--- config.mk ---
export PLATFORM = ihp-sg13g2
export DESIGN_NAME = control_sequencer
export DESIGN_NICKNAME = d
export VERILOG_FILES = /design/src/rtl/ctrl_pkg.sv /design/src/rtl/instr_decode.sv /design/src/rtl/control_sequencer.sv
export SDC_FILE = /design/constraint.sdc
export NUM_CORES = 1
export LEC_CHECK = 0
export BUFFER_PORTS_ARGS = -buffer_cell sg13g2_buf_2
export CAP_MARGIN = 20
export CORE_MARGIN = 18
export CORE_UTILIZATION = 25
export CTS_CLUSTER_SIZE = 5
export DETAILED_ROUTE_END_ITERATION = 12
export GPL_TIMING_DRIVEN = 0
export HOLD_SLACK_MARGIN = 0.1
export SYNTH_ARGS = -nofsm -noshare
export SYNTH_HDL_FRONTEND = slang
export SYNTH_SLANG_ARGS = --single-unit
--- constraint.sdc ---
create_clock -name clk -period 2 [get_ports clk]
set_input_delay 0.2 -clock clk [delete_from_list [all_inputs] [get_ports clk]]
set_output_delay 0.2 -clock clk [all_outputs]
set_load 0.01 [all_outputs]
--- src/rtl/ctrl_pkg.sv ---
// ctrl_pkg: shared definitions for the control sequencer.
//   - sequencer state enum and decoded operation kinds
//   - instruction class, sub-op and branch condition codes
//   - default function-unit code for LDI and default reset PC
//   - cond_taken(): evaluates a branch condition against the flag register
package ctrl_pkg;

  localparam logic [3:0] FS_MOVB_DEFAULT  = 4'b1100;
  localparam logic [7:0] RESET_PC_DEFAULT = 8'h00;

  typedef enum logic [1:0] {FETCH, EXEC, MEM, HALT} state_e;

  typedef enum logic [2:0] {
    OP_ALU, OP_LDI, OP_LD, OP_ST, OP_HALT, OP_BR, OP_JMP
  } op_e;

  // Instruction class, IR[15:14]
  localparam logic [1:0] CLS_ALU  = 2'b00;
  localparam logic [1:0] CLS_MISC = 2'b01;
  localparam logic [1:0] CLS_BR   = 2'b10;
  localparam logic [1:0] CLS_JMP  = 2'b11;

  // Sub-op inside CLS_MISC, IR[13:12]
  localparam logic [1:0] SUB_LDI  = 2'b00;
  localparam logic [1:0] SUB_LD   = 2'b01;
  localparam logic [1:0] SUB_ST   = 2'b10;
  localparam logic [1:0] SUB_HALT = 2'b11;

  // Branch conditions, IR[13:11]
  localparam logic [2:0] COND_ALWAYS = 3'b000;
  localparam logic [2:0] COND_Z      = 3'b001;
  localparam logic [2:0] COND_NZ     = 3'b010;
  localparam logic [2:0] COND_N      = 3'b011;
  localparam logic [2:0] COND_C      = 3'b100;
  localparam logic [2:0] COND_V      = 3'b101;

  // flags is packed {V, C, N, Z}; codes 110/111 are never taken.
  function automatic logic cond_taken(input logic [2:0] cond, input logic [3:0] flags);
    logic taken;
    taken = 1'b0;
    case (cond)
      COND_ALWAYS: taken = 1'b1;
      COND_Z:      taken = flags[0];
      COND_NZ:     taken = ~flags[0];
      COND_N:      taken = flags[1];
      COND_C:      taken = flags[2];
      COND_V:      taken = flags[3];
      default:     taken = 1'b0;
    endcase
    return taken;
  endfunction

endpackage

--- src/rtl/instr_decode.sv ---
// instr_decode: purely combinational instruction decoder.
//   ir       in  16  instruction register
//   op       out     decoded operation kind
//   da/aa/ba out 3   register selects (0 when unused by the class)
//   fs       out 4   function select (IR field for ALU, FS_MOVB for LDI)
//   mb       out 1   1 for LDI (operand B from const_in)
//   const_in out 8   immediate for LDI, 0 otherwise
//   cond     out 3   branch condition, IR[13:11]
//   imm8     out 8   IR[7:0]: branch offset or jump target
module instr_decode
  import ctrl_pkg::*;
#(
  parameter logic [3:0] FS_MOVB = FS_MOVB_DEFAULT
) (
  input  logic [15:0] ir,
  output op_e         op,
  output logic [2:0]  da,
  output logic [2:0]  aa,
  output logic [2:0]  ba,
  output logic [3:0]  fs,
  output logic        mb,
  output logic [7:0]  const_in,
  output logic [2:0]  cond,
  output logic [7:0]  imm8
);

  always_comb begin
    op       = OP_ALU;
    da       = 3'd0;
    aa       = 3'd0;
    ba       = 3'd0;
    fs       = 4'd0;
    mb       = 1'b0;
    const_in = 8'd0;
    cond     = ir[13:11];
    imm8     = ir[7:0];
    case (ir[15:14])
      CLS_ALU: begin
        op = OP_ALU;
        fs = ir[13:10];
        da = ir[9:7];
        aa = ir[6:4];
        ba = ir[3:1];
      end
      CLS_MISC: begin
        case (ir[13:12])
          SUB_LDI: begin
            op       = OP_LDI;
            da       = ir[11:9];
            const_in = ir[7:0];
            fs       = FS_MOVB;
            mb       = 1'b1;
          end
          SUB_LD: begin
            op = OP_LD;
            da = ir[11:9];
            aa = ir[8:6];
          end
          SUB_ST: begin
            op = OP_ST;
            aa = ir[8:6];
            ba = ir[5:3];
          end
          default: op = OP_HALT;
        endcase
      end
      CLS_BR:  op = OP_BR;
      CLS_JMP: op = OP_JMP;
    endcase
  end

endmodule

--- src/rtl/control_sequencer.sv ---
// control_sequencer: multi-cycle FETCH/EXEC/MEM/HALT control unit driving the
// 8-bit datapath control word.
//   clk, rst_n               clock, asynchronous active-low reset
//   imem_req/addr/data/valid instruction fetch port (addr = PC)
//   RW DA AA BA MB FS MD     datapath control word, const_in immediate
//   V C N Z                  datapath flags, latched after ALU-class EXEC
//   dmem_req/we/done         data-memory handshake for LD/ST
//   pc, halted               status
module control_sequencer
  import ctrl_pkg::*;
#(
  parameter logic [3:0] FS_MOVB  = FS_MOVB_DEFAULT,
  parameter logic [7:0] RESET_PC = RESET_PC_DEFAULT
) (
  input  logic        clk,
  input  logic        rst_n,
  output logic        imem_req,
  output logic [7:0]  imem_addr,
  input  logic [15:0] imem_data,
  input  logic        imem_valid,
  output logic        RW,
  output logic [2:0]  DA,
  output logic [2:0]  AA,
  output logic [2:0]  BA,
  output logic        MB,
  output logic [3:0]  FS,
  output logic        MD,
  output logic [7:0]  const_in,
  input  logic        V,
  input  logic        C,
  input  logic        N,
  input  logic        Z,
  output logic        dmem_req,
  output logic        dmem_we,
  input  logic        dmem_done,
  output logic [7:0]  pc,
  output logic        halted
);

  state_e      state_q, state_d;
  logic [7:0]  pc_q, pc_d;
  logic [15:0] ir_q, ir_d;
  logic [3:0]  flags_q, flags_d;  // {V, C, N, Z}

  op_e         dec_op;
  logic [2:0]  dec_da, dec_aa, dec_ba, dec_cond;
  logic [3:0]  dec_fs;
  logic        dec_mb;
  logic [7:0]  dec_const, dec_imm8;

  instr_decode #(.FS_MOVB(FS_MOVB)) u_decode (
    .ir       (ir_q),
    .op       (dec_op),
    .da       (dec_da),
    .aa       (dec_aa),
    .ba       (dec_ba),
    .fs       (dec_fs),
    .mb       (dec_mb),
    .const_in (dec_const),
    .cond     (dec_cond),
    .imm8     (dec_imm8)
  );

  always_ff @(posedge clk or negedge rst_n) begin
    if (!rst_n) begin
      state_q <= FETCH;
      pc_q    <= RESET_PC;
      ir_q    <= 16'd0;
      flags_q <= 4'd0;
    end else begin
      state_q <= state_d;
      pc_q    <= pc_d;
      ir_q    <= ir_d;
      flags_q <= flags_d;
    end
  end

  assign pc        = pc_q;
  assign imem_addr = pc_q;

  // All outputs are decoded from state_q/ir_q, so an asynchronous reset
  // drops dmem_req and RW immediately.
  always_comb begin
    state_d  = state_q;
    pc_d     = pc_q;
    ir_d     = ir_q;
    flags_d  = flags_q;
    imem_req = 1'b0;
    RW       = 1'b0;
    DA       = 3'd0;
    AA       = 3'd0;
    BA       = 3'd0;
    MB       = 1'b0;
    FS       = 4'd0;
    MD       = 1'b0;
    const_in = 8'd0;
    dmem_req = 1'b0;
    dmem_we  = 1'b0;
    halted   = 1'b0;
    unique case (state_q)
      FETCH: begin
        imem_req = 1'b1;
        if (imem_valid) begin
          ir_d    = imem_data;
          pc_d    = pc_q + 8'd1;
          state_d = EXEC;
        end
      end
      EXEC: begin
        DA       = dec_da;
        AA       = dec_aa;
        BA       = dec_ba;
        FS       = dec_fs;
        MB       = dec_mb;
        const_in = dec_const;
        state_d  = FETCH;
        case (dec_op)
          OP_ALU: begin
            RW      = 1'b1;
            flags_d = {V, C, N, Z};
          end
          OP_LDI:       RW = 1'b1;
          OP_LD, OP_ST: state_d = MEM;
          // pc_q already points past the branch; 8-bit add of the
          // two's-complement offset gives the modulo-256 target.
          OP_BR: if (cond_taken(dec_cond, flags_q)) pc_d = pc_q + dec_imm8;
          OP_JMP:       pc_d = dec_imm8;
          OP_HALT:      state_d = HALT;
          default:      state_d = FETCH;
        endcase
      end
      MEM: begin
        DA       = dec_da;
        AA       = dec_aa;
        BA       = dec_ba;
        dmem_req = 1'b1;
        dmem_we  = (dec_op == OP_ST);
        if (dmem_done) begin
          if (dec_op == OP_LD) begin
            RW = 1'b1;
            MD = 1'b1;
          end
          state_d = FETCH;
        end
      end
      HALT: halted = 1'b1;
    endcase
  end

endmodule

; Word-level counts from Yosys, hierarchy flattened
; Cells that the tools add are included.
[word_totals]
romBits = 0
inputBits = 24
latch_bits = 0
ram_bits = 0
wordCells = 86
n_memories = 0
reg_bits = 30
[classes]
n_lt_le_gt_ge = 0
div_mod_pow = 0
n_reduce_logical = 16
muxes = 40
eq_ne = 23
addsub = 2
bitwise_logic = 1
n_mul = 0
shifts = 0
[op_table]
columns = op, n
row1 = $mux W8, 5
row2 = $pmux W8 S2, 2
row3 = $mux W3, 6
row4 = $pmux W3 S2, 3
row5 = $eq A3 B3 Y1 const B, 5
row6 = $mux W1, 13
row7 = $eq A3 B2 Y1 const B, 4
row8 = $pmux W3 S4, 1
row9 = $eq A2 B2 Y1 const B, 5
row10 = $reduce_or A2 Y1, 5
row11 = $pmux W3 S3, 1
row12 = $add A8 B1 Y8 const B, 1
row13 = $add A8 B8 Y8, 1
row14 = $mux W4, 2
row15 = $pmux W4 S2, 1
row16 = $eq A2 B1 Y1 const B, 3
row17 = $eq A3 B1 Y1 const B, 2
row18 = $logic_not A2 Y1, 3
row19 = $logic_not A3 Y1, 2
row20 = $pmux W1 S6, 1
row21 = $pmux W2 S3, 1
row22 = $mux W2, 2
row23 = $ne A2 B2 Y1 const B, 2
row24 = $pmux W2 S2, 1
row25 = other kinds (9), 10

; Longest topological paths before layout
; Gate-level depths: netlist (run 1).
[depth]
ltp_word = 9
mapped_depth = 8

; Cells and area by module
; From an unflattened synthesis (run 1), not the netlist that was laid out.
[unflattened]
cells_unflattened = 321
area_unflattened_um2 = 4403.3
[by_module_without_submodules]
columns = mod, seq_area_each_um2, instances, cells_per_inst, area_each_um2
row1 = control_sequencer, 1469.7, 1, 254, 3810.1
row2 = instr_decode, 0.0, 1, 67, 593.2

; Worst setup path after synthesis (run 1)
; Ideal clock, no wire load.
[synth_timing]
path_type = register -> register
from = register pc_q[0] (netlist: imem_addr[0])
to = register pc_q[6] (netlist: imem_addr[6])
t_required_ps = 1876
arrival_ps = 1201
path_buffers = 1
period_less_slack_ps = 1325
path_slack_ps = 675
path_stages_with_launch = 9
cell_sequence = dfrbpq_1 buf_8 nand2_1 a221oi_1 nor4_2 o21ai_1 xnor2_1 and3_1 or4_1
[synth_between]
elab_chain_cells = 4
word_cells_on_any_way = 6
classes_between = add/sub (2) / mux (4)
[synth_rtl]
columns = element, line_no
row1 = from (decl), control_sequencer.sv:41  ; logic [7:0] pc_q, pc_d;
row2 = from (signal assigned), control_sequencer.sv:72  ; pc_q <= pc_d;
row3 = $add A8 B8 Y8, control_sequencer.sv:126  ; OP_BR: if (cond_taken(dec_cond, flags_q)) pc_d = pc_q + dec_imm8;
row4 = $mux W8, control_sequencer.sv:126
row5 = $pmux W8 S2, control_sequencer.sv:117  ; case (dec_op)
row6 = $pmux W8 S2 *, control_sequencer.sv:100  ; unique case (state_q)
; Mark *: on every way between the ends. The rest lies on a longest branch, timed or not. The select of a mux whose other input is x is not followed.
; A chain may end at the register's enable or synchronous reset.

; Worst setup path in the final report (run 1)
[layout_timing]
from = register ir_q[14]
to = output port const_in[5]
[layout_between]
elab_chain_cells = 3
[layout_rtl]
columns = element, line_no
row1 = from (decl), control_sequencer.sv:42  ; logic [15:0] ir_q, ir_d;
row2 = from (signal assigned), control_sequencer.sv:73  ; ir_q <= ir_d;
row3 = $eq A2 B1 Y1, instr_decode.sv:37  ; case (ir[15:14])
row4 = $mux W8, instr_decode.sv:37
row5 = $mux W8, control_sequencer.sv:100
row6 = to (decl), control_sequencer.sv:28  ; output logic [7:0] const_in,
; Every way passes these cells.

==> results of run 1 <==
## metal layers
metal	up-vias	routed length (um)	track usage (%)
Metal1	1122	-	-
Metal2	1001	4870	12.2
Metal3	49	5050	9.49
Metal4	0	351	0.264
Metal5	-	0	0
## area by class of cell
| type | instances | share of cell area [%] |
|---|---|---|
| Clock buffer | 9 | 2.72 |
| Buffer | 22 | 5.21 |
| Timing Repair Buffer | 90 | 16.2 |
| Inverter | 12 | 1.36 |
| Clock inverter | 2 | 0.226 |
| Sequential cell | 30 | 30.6 |
| Multi-Input combinational cell | 194 | 43.8 |
## cell usage in the layout (no fill, tap or decap), types with 2 or more instances in the layout
| cell | netlist | routed |
|---|---|---|
| a21o_1 | 7 | 7 |
| a21oi_1 | 16 | 16 |
| a221oi_1 | 5 | 5 |
| a22oi_1 | 12 | 12 |
| and2_1 | 17 | 17 |
| and3_1 | 2 | 2 |
| and4_1 | 2 | 2 |
| buf_1 | 16 | 38 |
| buf_2 | 2 | 70 |
| buf_4 | 0 | 9 |
| buf_8 | 3 | 3 |
| dfrbpq_1 | 30 | 30 |
| inv_1 | 12 | 14 |
| mux2_1 | 22 | 22 |
| mux2_2 | 2 | 2 |
| nand2_1 | 16 | 16 |
| nand2b_1 | 3 | 3 |
| nand3_1 | 8 | 8 |
| nand4_1 | 5 | 5 |
| nor2_1 | 28 | 28 |
| nor2b_1 | 5 | 4 |
| nor3_1 | 3 | 3 |
| nor4_1 | 3 | 3 |
| o21ai_1 | 18 | 18 |
| or2_1 | 3 | 3 |
| xnor2_1 | 7 | 7 |
| xor2_1 | 4 | 4 |
## worst register-to-register path, delay by kind of cell (launching register included)
| family | cells | stage delay, ns |
|---|---|---|
| and+or+nand+nor | 4 | 0.59 |
| DFF | 1 | 0.21 |
| buffers and inverters | 2 | 0.24 |
| AOI/OAI and AO/OA | 2 | 0.40 |
| xor gates and xnor gates | 1 | 0.12 |
## flip-flops by register name, indices dropped and copies added (netlist names)
name       count
imem_addr      8
flags_q        4
ir_q          16
state_q        2
## worst max path at each step
stage	startpoint	end	slack (ns)
finish	ir_q[14]	const_in[5]	0.18
global placement	ir_q[14]	const_in[2]	0.45
detailed placement	ir_q[14]	const_in[4]	0.31
global route	ir_q[14]	const_in[5]	0.03
floorplan	imem_addr[0]	imem_addr[6]	0.68
CTS	ir_q[14]	const_in[4]	0.05
## repair_timing
item / 4_1_cts / 5_1_grt
gates resized for setup: 0 / 2
endpoints found under the setup margin: 0 / 8
setup buffers: 0 / 0
hold buffers: 0 / 0
## kinds of logic (layout without fill, tap and decap cells)
family | count (synthesis) | in the layout | share of synthesized area (%)
compound gates | 59 | 59 | 15.8
simple gates | 100 | 100 | 22.8
flops | 30 | 30 | 37.8
mux | 24 | 24 | 11.3
buf+inv | 34 | 135 | 8.12
xor+xnor | 11 | 11 | 4.11
## through the flow
step | power [uW] | setup WS, ns | instances | area, um^2 | utilization (%)
global placement | 3240 | 0.450 | 325 | 4490 | 29.9
finish | 3690 | 0.183 | 359 | 4810 | 32.0
global route | 3970 | 0.0338 | 359 | 4810 | 32.0
floorplan | 2720 | 0.675 | 258 | 3890 | -
detailed placement | 3370 | 0.310 | 348 | 4660 | 31.0
CTS | 3710 | 0.0504 | 359 | 4800 | 31.9
## where the power goes
part           total (uW)  internal (uW)  switching [uW]
logic                1950            918            1030
clock network         322            167             154
registers            1430           1230             198
==> summary.txt, run 1 <==
Run status
  – Status: complete, no violations

Yosys
  – Count leader, synth: dfrbpq_1
  – Synth top area share: 37.8%
  – Synth area leaders: dfrbpq_1, mux2_1, nor2_1, o21ai_1, and2_1
  – Post-synthesis register bit count: 30
  – Ys flop type: dfrbpq_1
  – Mapped cell area: 3890 um^2
  – Synth cell count leaders: dfrbpq_1, nor2_1, mux2_1
  – Synthesis warning total: 1
  – Mapped Nets: 282
  – Seq/Total Area, Yosys: 37.8%
  – Area leader, netlist: dfrbpq_1
  – Synth cell types: 33
  – Cells after Synth: 258
  – Mean post-synth cell area: 15.1 um^2

Floorplan
  – Die height: 161 um
  – # IOs: 68
  – Initial Util: 25.8%
  – # rows: 32
  – N_taps: 0
  – Core Area: 15,000 um^2
  – Die area: 25,800 um^2
  – Die X: 161 um

Clock network
  – Clk Latency, worst-skew pair: 0.22 ns
  – CTS Sinks: 30
  – H-tree depth: 3
  – CTS Buf Count: 9
  – CTS tree: done
  – Root Buffer: buf_4
  – Max clock buf depth: 2
  – Clock transition at path regs: 0.04 ns

Setup path
  – Critical Path Start Type: register
  – Crit-path cells: nor2b_1, nor2b_2, inv_1, nor3_1, buf_1, buf_2, and2_1, buf_2
  – CP peak stage delay: 0.23 ns
  – Reg2Reg Setup Slack: 0.31 ns
  – Critical Path Sink Type: output pin
  – Worst reg2reg endpoint: imem_addr[6]
  – WS Path Type: reg -> out
  – CP max FO: 8
  – Critical path depth: 8
  – Reg-to-Reg Start: ir_q[0]
  – Critical path's top delay family: simple AND/OR/NAND/NOR gates
  – WP buf/inv: 4
  – Critical Path RT: 1.80 ns
  – Worst Path Arrival: 1.62 ns
  – Worst-case reg-to-reg path depth: 9
  – CP max stage cell: dfrbpq_1
  – Critical Path Most Common Cell: buf_2

GRT
  – Gr ovfl total: 0
  – Antenna violations before repair: 0
  – Gr usage total: 5.40%
  – Pin count of the biggest net entering global routing: 9
  – First-pass GRT wire length: 15,600 um
  – Number of global-route vias before repair: 2,243

Routing
  – Final ANT Viol Nets: 0
  – DRT Pass-1 Iters: 4
  – Iteration-0 DRC Markers: 91
  – Via count: 2,172
  – Final wirelength: 10,300 um
  – Vias per inst: 6.05
  – Remaining DRCs: 0
  – Drt wl/cell: 28.6 um

Power
  – Peak supply drop: 8.91 mV
  – Power Dens Cells: 768 nW/um^2
  – Leak pwr: 0.661 uW

STA
  – Worst hold margin: 0.141 ns
  – Pins over their fanout limit: 0
  – Max Slew Vio Count: 0
  – Period utilisation layout: 90.8%
  – RSZ-0062 raised after global routing: no
  – Final setup violation count: 0
  – Maximum clock rate: 550 MHz
  – Worst-Margin Slew: 0.321 ns
  – Fin crit period: 1.82 ns
  – Setup Skew: 0.00472 ns
  – Setup Total Neg Slack: 0 ns
  – Final Hold Fails: 0
  – Relative slew slack: 87.2%

Placed design
  – Buffers on Ports: 67
  – Dpl hpwl: 8180 um
  – Final GP Congestion: 0.562

Worst hold path
  – Hold Path Origin: imem_data[1]
  – Hold depth: 3
  – HP Class: in -> reg
  – Hold Path Sink: ir_q[1]

Finish
  – Multi-input gate area: 2100 um^2
  – Syn-to-layout area delta: 23.7%
  – Filler cells: 1,012
  – NumNets Final: 383
  – Share of layout cells above drive strength 1: 24.8%
  – # diodes: 0
  – Register Area: 1470 um^2

Flow run
  – Number of max-cap violations: 0
(Power assumes the default switching activity.)
==> run 2, diff against run 1 <==
--- a/config.mk
+++ b/config.mk
@@ -13,6 +13,7 @@
 export DETAILED_ROUTE_END_ITERATION = 12
 export GPL_TIMING_DRIVEN = 0
 export HOLD_SLACK_MARGIN = 0.1
+export PLACE_DENSITY = 0.5
 export SYNTH_ARGS = -nofsm -noshare
 export SYNTH_HDL_FRONTEND = slang
 export SYNTH_SLANG_ARGS = --single-unit
==> constraint.sdc (replaced) <==
create_clock -name clk -period 2.2 [get_ports clk]
set_input_delay 0.22 -clock clk [delete_from_list [all_inputs] [get_ports clk]]
set_output_delay 0.22 -clock clk [all_outputs]
set_load 0.01 [all_outputs]
==> run 2 against run 1 <==
Sequential power shrank 9%; worst setup slack improved by 0.047 ns; critical path depth is the same.
==> summary.txt, run 2 (synthesis results as in run 1) <==
Finish
  – Commonest cells after routing, fill and taps aside: buf_2, buf_1, dfrbpq_1
  – # diodes: 0 (unchanged)
  – Most flop-heavy register: ir_q
  – Max reg flops: 16 (unchanged)
  – Share of layout cells above drive strength 1: 24.2% (-0.56 points)
  – Most common cell after layout, fill and taps aside: buf_2
  – Syn-to-layout area delta: 23.6%
  – NumNets Final: 383 (unchanged)
  – Fin area: 4800 um^2 (-0.11%)

GRT
  – First-pass GRT wire length: 15,800 um (+1.9%)
  – Antenna violations before repair: 0 (unchanged)
  – Gr usage total: 5.58% (+0.18 points)
  – Pin count of the biggest net entering global routing: 9 (unchanged)
  – Number of global-route vias before repair: 2,340 (+4.3%)
  – Gr ovfl total: 0 (unchanged)

STA
  – Period utilisation layout: 89.5%
  – Worst-Margin Slew: 0.359 ns (+0.0376 ns)
  – Fin crit period: 1.97 ns
  – Final Hold Fails: 0 (unchanged)
  – Setup Skew: 0.00718 ns (+0.00246 ns)
  – RSZ-0062 raised after global routing: no
  – Maximum clock rate: 508 MHz
  – Relative slew slack: 85.7% (-1.5 points)
  – Max Slew Vio Count: 0 (unchanged)
  – Setup Total Neg Slack: 0 ns (unchanged)
  – Final setup violation count: 0 (unchanged)
  – Pins over their fanout limit: 0 (unchanged)

Flow run
  – Number of max-cap violations: 0 (unchanged)

Floorplan
  – # IOs: 68 (unchanged)
  – Core Area: 15,000 um^2 (unchanged)
  – # rows: 32 (unchanged)
  – N_taps: 0 (unchanged)
  – Initial Util: 25.8% (unchanged)
  – Die height: 161 um (unchanged)
  – Die X: 161 um (unchanged)
  – Die area: 25,800 um^2 (unchanged)

Clock network
  – Post-CTS setup buffers: 0 (unchanged)
  – H-tree depth: 3 (unchanged)
  – CTS Sinks: 30 (unchanged)
  – CTS Buf Count: 9 (unchanged)
  – Clock transition at path regs: 0.04 ns (about the same)
  – CTS tree: done
  – Max clock buf depth: 2 (unchanged)
  – Clk Latency, worst-skew pair: 0.23 ns (about the same)
  – # hold bufs at CTS: 0 (unchanged)
  – Cts repair resizes: 0 (unchanged)
  – Root Buffer: buf_4

Setup path
  – WS Path Type: reg -> out
  – Critical Path Start Type: register
  – Reg2Reg Setup Slack: 0.49 ns (+0.18 ns)
  – Critical Path Sink Type: output pin
  – CP max FO: 8 (unchanged)
  – Critical Path RT: 1.98 ns (+0.18 ns)
  – Worst Path Arrival: 1.75 ns (+0.13 ns)

Power
  – Sw Ratio: 37.5% (+0.12 points)
  – Peak supply drop: 5.94 mV (-33%)
  – Power Dens Cells: 699 nW/um^2 (-9.0%)
  – Register share of total power: 38.7% (about the same)
  – Combinational share of power: 52.4% (-0.3 points)
  – Leak pwr: 0.657 uW (-0.68%)
  – Net Switching: 1260 uW (-8.8%)
  – Cell-internal power: 2100 uW (-9.2%)
  – Clock share of power: 8.9% (+0.2 points)

Routing
  – Remaining DRCs: 0 (unchanged)
  – Final wirelength: 10,400 um (+0.94%)
  – Via count: 2,174 (+0.092%)
  – Vias per inst: 6.06 (about the same)
  – Iteration-0 DRC Markers: 105 (+15%)
  – DRT Pass-1 Iters: 4 (unchanged)
  – Drt wl/cell: 28.9 um (+0.94%)
  – Final ANT Viol Nets: 0 (unchanged)

Placed design
  – Buffers on Ports: 67 (unchanged)
  – Dpl hpwl: 8140 um (-0.52%)
  – Placed inst area: 4660 um^2 (unchanged)
  – Final GP Congestion: 0.539 (-4.1%)

Worst hold path
  – HP Class: in -> reg

Run status
  – Status: complete, no violations
[run 2: cell count changes in the layout (fill, tap and decap cells not counted)]
cell     change
buf_1        +1
nor2b_1      +1
nor2b_2      -1
buf_2        -1
[run 2: stage by stage]
step                total power [uW]  hold WS (ns)  setup WS (ns)  instances  utilization (%)
CTS                             3380         0.138          0.179        359             31.9
global placement                2970         0.313          0.553        325             29.9
detailed placement              3070         0.313          0.449        348             31.0
floorplan                       2470         0.299          0.875        258                -
global route                    3620         0.125        0.00366        359             31.9
finish                          3360         0.154          0.230        359             31.9
[run 2: path summary, 6_finish.rpt]
check                             startpoint           end  cells past startpoint
worst min register to register    flags_q[3]    flags_q[3]                      1
worst min-delay path            imem_data[1]       ir_q[1]                      3
worst max register to register    state_q[0]  imem_addr[7]                      8
min in group asynchronous              rst_n  imem_addr[6]                      2
max in group asynchronous              rst_n    flags_q[1]                      4
worst max-delay path                ir_q[14]   const_in[4]                      8
[run 2: area by class of cell]
class,instances,area (um^2)
repair buffers,90,775
plain buffers,22,250
fillers,1034,10200
clock inverters,2,10.9
flip-flops and latches,30,1470
clock buffers,9,131
multi-input cells,194,2100
inverters,12,65.3
[run 2: worst max-delay path, stage by stage (launching register included)]
cell and delay [ns]:
dfrbpq_1 0.24, nor2b_1 0.22, nor2b_1 0.25, inv_1 0.06, nor3_1 0.15, buf_1 0.16, buf_1 0.21, and2_1 0.15
buf_2 0.09
[run 2: power by group through the flow]
stage | sequential (uW) | clock (uW) | combinational [uW]
6_report | 1300 | 300 | 1760
5_1_grt | 1330 | 337 | 1950
4_1_cts | 1310 | 314 | 1760
3_5_place_dp | 1310 | 0 | 1750
3_3_place_gp | 1340 | 0 | 1640
2_1_floorplan | 1280 | 0 | 1190
[run 2: layer usage]
layer / vias up / part of all wire (%) / global-route usage, % / wire length, um
Metal4: 7 / 2.6 / 0.123 / 265
Metal5: - / 0.93 / 0 / 97
Metal3: 38 / 52 / 10.3 / 5400
Metal1: 1125 / - / - / -
Metal2: 1004 / 44 / 12.1 / 4610
==> run 3, diff against run 2 <==
--- a/config.mk
+++ b/config.mk
@@ -5,6 +5,7 @@
 export SDC_FILE = /design/constraint.sdc
 export NUM_CORES = 1
 export LEC_CHECK = 0
+export ABC_AREA = 1
 export BUFFER_PORTS_ARGS = -buffer_cell sg13g2_buf_2
 export CAP_MARGIN = 20
 export CORE_MARGIN = 18
@@ -13,7 +14,7 @@
 export DETAILED_ROUTE_END_ITERATION = 12
 export GPL_TIMING_DRIVEN = 0
 export HOLD_SLACK_MARGIN = 0.1
-export PLACE_DENSITY = 0.5
+export PLACE_DENSITY = 0.51
 export SYNTH_ARGS = -nofsm -noshare
 export SYNTH_HDL_FRONTEND = slang
 export SYNTH_SLANG_ARGS = --single-unit
==> run 3 against run 2 <==
Flip-flop and latch count unchanged; critical path type unchanged; clock skew about the same; register-to-register slack improved by 0.20 ns; routed wire length fell by 13%; sequential power is 47% lower; core utilization is 0.51 points higher; cell count shrank 2.2%; hold slack gained 0.021 ns.
==> summary.txt, run 3 <==
Floorplan
  – N_taps: 0 (unchanged)
  – Die area: 23,700 um^2 (-8.2%)
  – # rows: 30 (-6.3%)
  – Die height: 154 um (-4.2%)
  – # IOs: 68 (unchanged)
  – Core Area: 13,300 um^2 (-11%)
  – Initial Util: 26.1% (+0.22 points)
  – Die X: 154 um (-4.2%)

Worst hold path
  – Hold Path Sink: ir_q[0]
  – Hold depth: 3 (unchanged)
  – HP Class: in -> reg
  – Hold Path Origin: imem_data[0]

Yosys
  – Synth cell count leaders: nor2_1, nand2_1, dfrbpq_1, inv_1, a21oi_1
  – Area leader, netlist: dfrbpq_1
  – Cells after Synth: 259 (+0.39%)
  – Synth area leaders: dfrbpq_1, nor2_1, nand2_1, inv_1, mux2_1
  – Mean post-synth cell area: 13.4 um^2 (-11%)
  – Synth cell types: 21 (-36%)
  – Synthesis warning total: 1 (unchanged)
  – Post-synthesis register bit count: 30 (unchanged)
  – Synth top area share: 42.3% (+4.5 points)
  – Ys flop type: dfrbpq_1
  – Mapped Nets: 283 (+0.35%)
  – Seq/Total Area, Yosys: 42.3% (+4.5 points)
  – Count leader, synth: nor2_1
  – Mapped cell area: 3480 um^2 (-11%)

Clock network
  – Clk Latency, worst-skew pair: 0.22 ns (about the same)
  – # hold bufs at CTS: 0 (unchanged)
  – CTS Buf Count: 9 (unchanged)
  – CTS tree: done
  – Post-CTS setup buffers: 0 (unchanged)
  – Root Buffer: buf_4
  – Max clock buf depth: 2 (unchanged)
  – Cts repair resizes: 0 (unchanged)
  – CTS Sinks: 30 (unchanged)
  – Clock transition at path regs: 0.04 ns (about the same)
  – H-tree depth: 3 (unchanged)

GRT
  – Metal3 Use GR: 9.02% (-1.3 points)
  – Metal4 Usage GRT: 0% (-0.12 points)
  – Gr ovfl total: 0 (unchanged)
  – Number of global-route vias before repair: 2,118 (-9.5%)
  – First-pass GRT wire length: 14,000 um (-12%)
  – Antenna violations before repair: 0 (unchanged)
  – Gr usage total: 5.34% (-0.24 points)
  – Metal2 Usage GRT: 12.8% (+0.68 points)
  – Pin count of the biggest net entering global routing: 9 (unchanged)
  – Top Usage Layer GRT: Metal2

Setup path
  – Worst Path Arrival: 1.48 ns (-0.27 ns)
  – Critical Path Start Type: register
  – Critical Path RT: 1.98 ns (about the same)
  – Reg-to-Reg Start: state_q[0]
  – CP max FO: 8 (unchanged)
  – Reg2Reg Setup Slack: 0.69 ns (+0.20 ns)
  – WS Path Type: reg -> out
  – Worst-case reg-to-reg path depth: 9 (+1)
  – Critical Path Sink Type: output pin
  – Worst reg2reg endpoint: imem_addr[0]

Finish
  – Commonest cells after routing, fill and taps aside: buf_2, nor2_1, nand2_1
  – Most common cell after layout, fill and taps aside: buf_2
  – NumNets Final: 375 (-2.1%)
  – Final Instance Count excl. Fillers: 351 (-2.2%)
  – Share of layout cells above drive strength 1: 23.6% (-0.59 points)
  – # diodes: 0 (unchanged)
  – Most flop-heavy register: ir_q
  – Syn-to-layout area delta: 24.5%
  – Max reg flops: 16 (unchanged)

Routing
  – Drt wl/cell: 25.8 um (-11%)
  – Iteration-0 DRC Markers: 68 (-35%)
  – Final wirelength: 9040 um (-13%)
  – Metal3 wire length: 4340 um (-20%)
  – DRT Pass-1 Iters: 4 (unchanged)
  – Vias per inst: 5.49 (-9.4%)
  – Via count: 1,926 (-11%)
  – Wl on Metal2: 4640 um (+0.65%)
  – Metal4 routed wirelength: 55 um (-79%)
  – Remaining DRCs: 0 (unchanged)
  – Final ANT Viol Nets: 0 (unchanged)

Power
  – Pwr Total: 1010 uW (-70%)
  – Leak pwr: 0.570 uW (-13%)
  – Peak supply drop: 3.62 mV (-39%)
  – Power Dens Cells: 234 nW/um^2 (-67%)

Flow run
  – Number of max-cap violations: 0 (unchanged)

STA
  – Final Hold Fails: 0 (unchanged)
  – Max Slew Vio Count: 0 (unchanged)
  – Setup Skew: 0.00687 ns (-0.000303 ns)
  – Final setup violation count: 0 (unchanged)
  – Fin crit period: 1.70 ns (-0.270 ns)
  – Period utilisation layout: 77.3% (-12 points)
  – Setup Total Neg Slack: 0 ns (unchanged)
  – RSZ-0062 raised after global routing: no
  – Maximum clock rate: 588 MHz (+16%)
  – Relative slew slack: 85.7% (about the same)
  – Worst-Margin Slew: 0.360 ns (+0.000655 ns)
  – Worst hold margin: 0.175 ns (+0.0207 ns)
  – Pins over their fanout limit: 0 (unchanged)

Run status
  – Status: complete, no violations

Placed design
  – Final GP Congestion: 0.518 (-4.0%)
  – Cell Count Post-Placement: 340 (-2.3%)
  – Buffers on Ports: 67 (unchanged)
  – Dpl hpwl: 7400 um (-9.1%)
## run 3: logic make-up after synthesis
family	after synthesis	share of synthesized area (%)
AND/OR/NAND/NOR	116	26.6
AO/OA/AOI/OAI	49	14.0
flip-flops	30	42.3
XOR/XNOR	12	5.01
buffers and inverters	43	7.41
multiplexers	9	4.70
## run 3: worst max-delay path by stage
stage	start	end	slack (ns)	depth (start not counted)
after floorplan	imem_addr[0]	imem_addr[7]	0.92	15
after global placement	state_q[0]	imem_addr[0]	0.76	8
after detailed placement	state_q[0]	imem_addr[0]	0.70	9
after CTS	state_q[0]	const_in[2]	0.46	9
after global routing	state_q[0]	const_in[2]	0.27	9
final	state_q[0]	const_in[1]	0.50	9
## run 3: critical path: stages, from the launching register on
cell,delay [ns]
dfrbpq_1,0.22
inv_1,0.06
nor2_2,0.19
nand2_1,0.14
nor2_1,0.10
inv_1,0.06
buf_1,0.10
buf_1,0.19
nor2_1,0.10
buf_2,0.10
## run 3: through the flow
step                      utilization, %  instance area, um^2  worst slack (ns)
after detailed placement            31.4                 4190             0.700
after floorplan                        -                 3480             0.915
final                               32.4                 4330             0.499
after global routing                32.4                 4330             0.271
after global placement              30.6                 4080             0.758
after CTS                           32.4                 4330             0.456
## run 3: area by class of cell
type | count | area [um^2]
plain buffers | 13 | 94.3
clock buffers | 9 | 131
inverters | 30 | 163
fillers | 948 | 9010
flip-flops and latches | 30 | 1470
multi-input cells | 186 | 1750
clock inverters | 2 | 10.9
repair buffers | 81 | 709
## run 3: where the power goes
group | internal, uW | switching (uW) | total (uW)
sequential | 692 | 1.32 | 694
combinational | 13.6 | 11.8 | 25.4
clock | 152 | 140 | 292
total | 858 | 153 | 1010
## run 3: routing by layer
| layer | vias up | share of wire, % |
|---|---|---|
| Metal1 | 1046 | - |
| Metal2 | 864 | 51 |
| Metal3 | 16 | 48 |
| Metal4 | 0 | 0.61 |
| Metal5 | - | 0 |
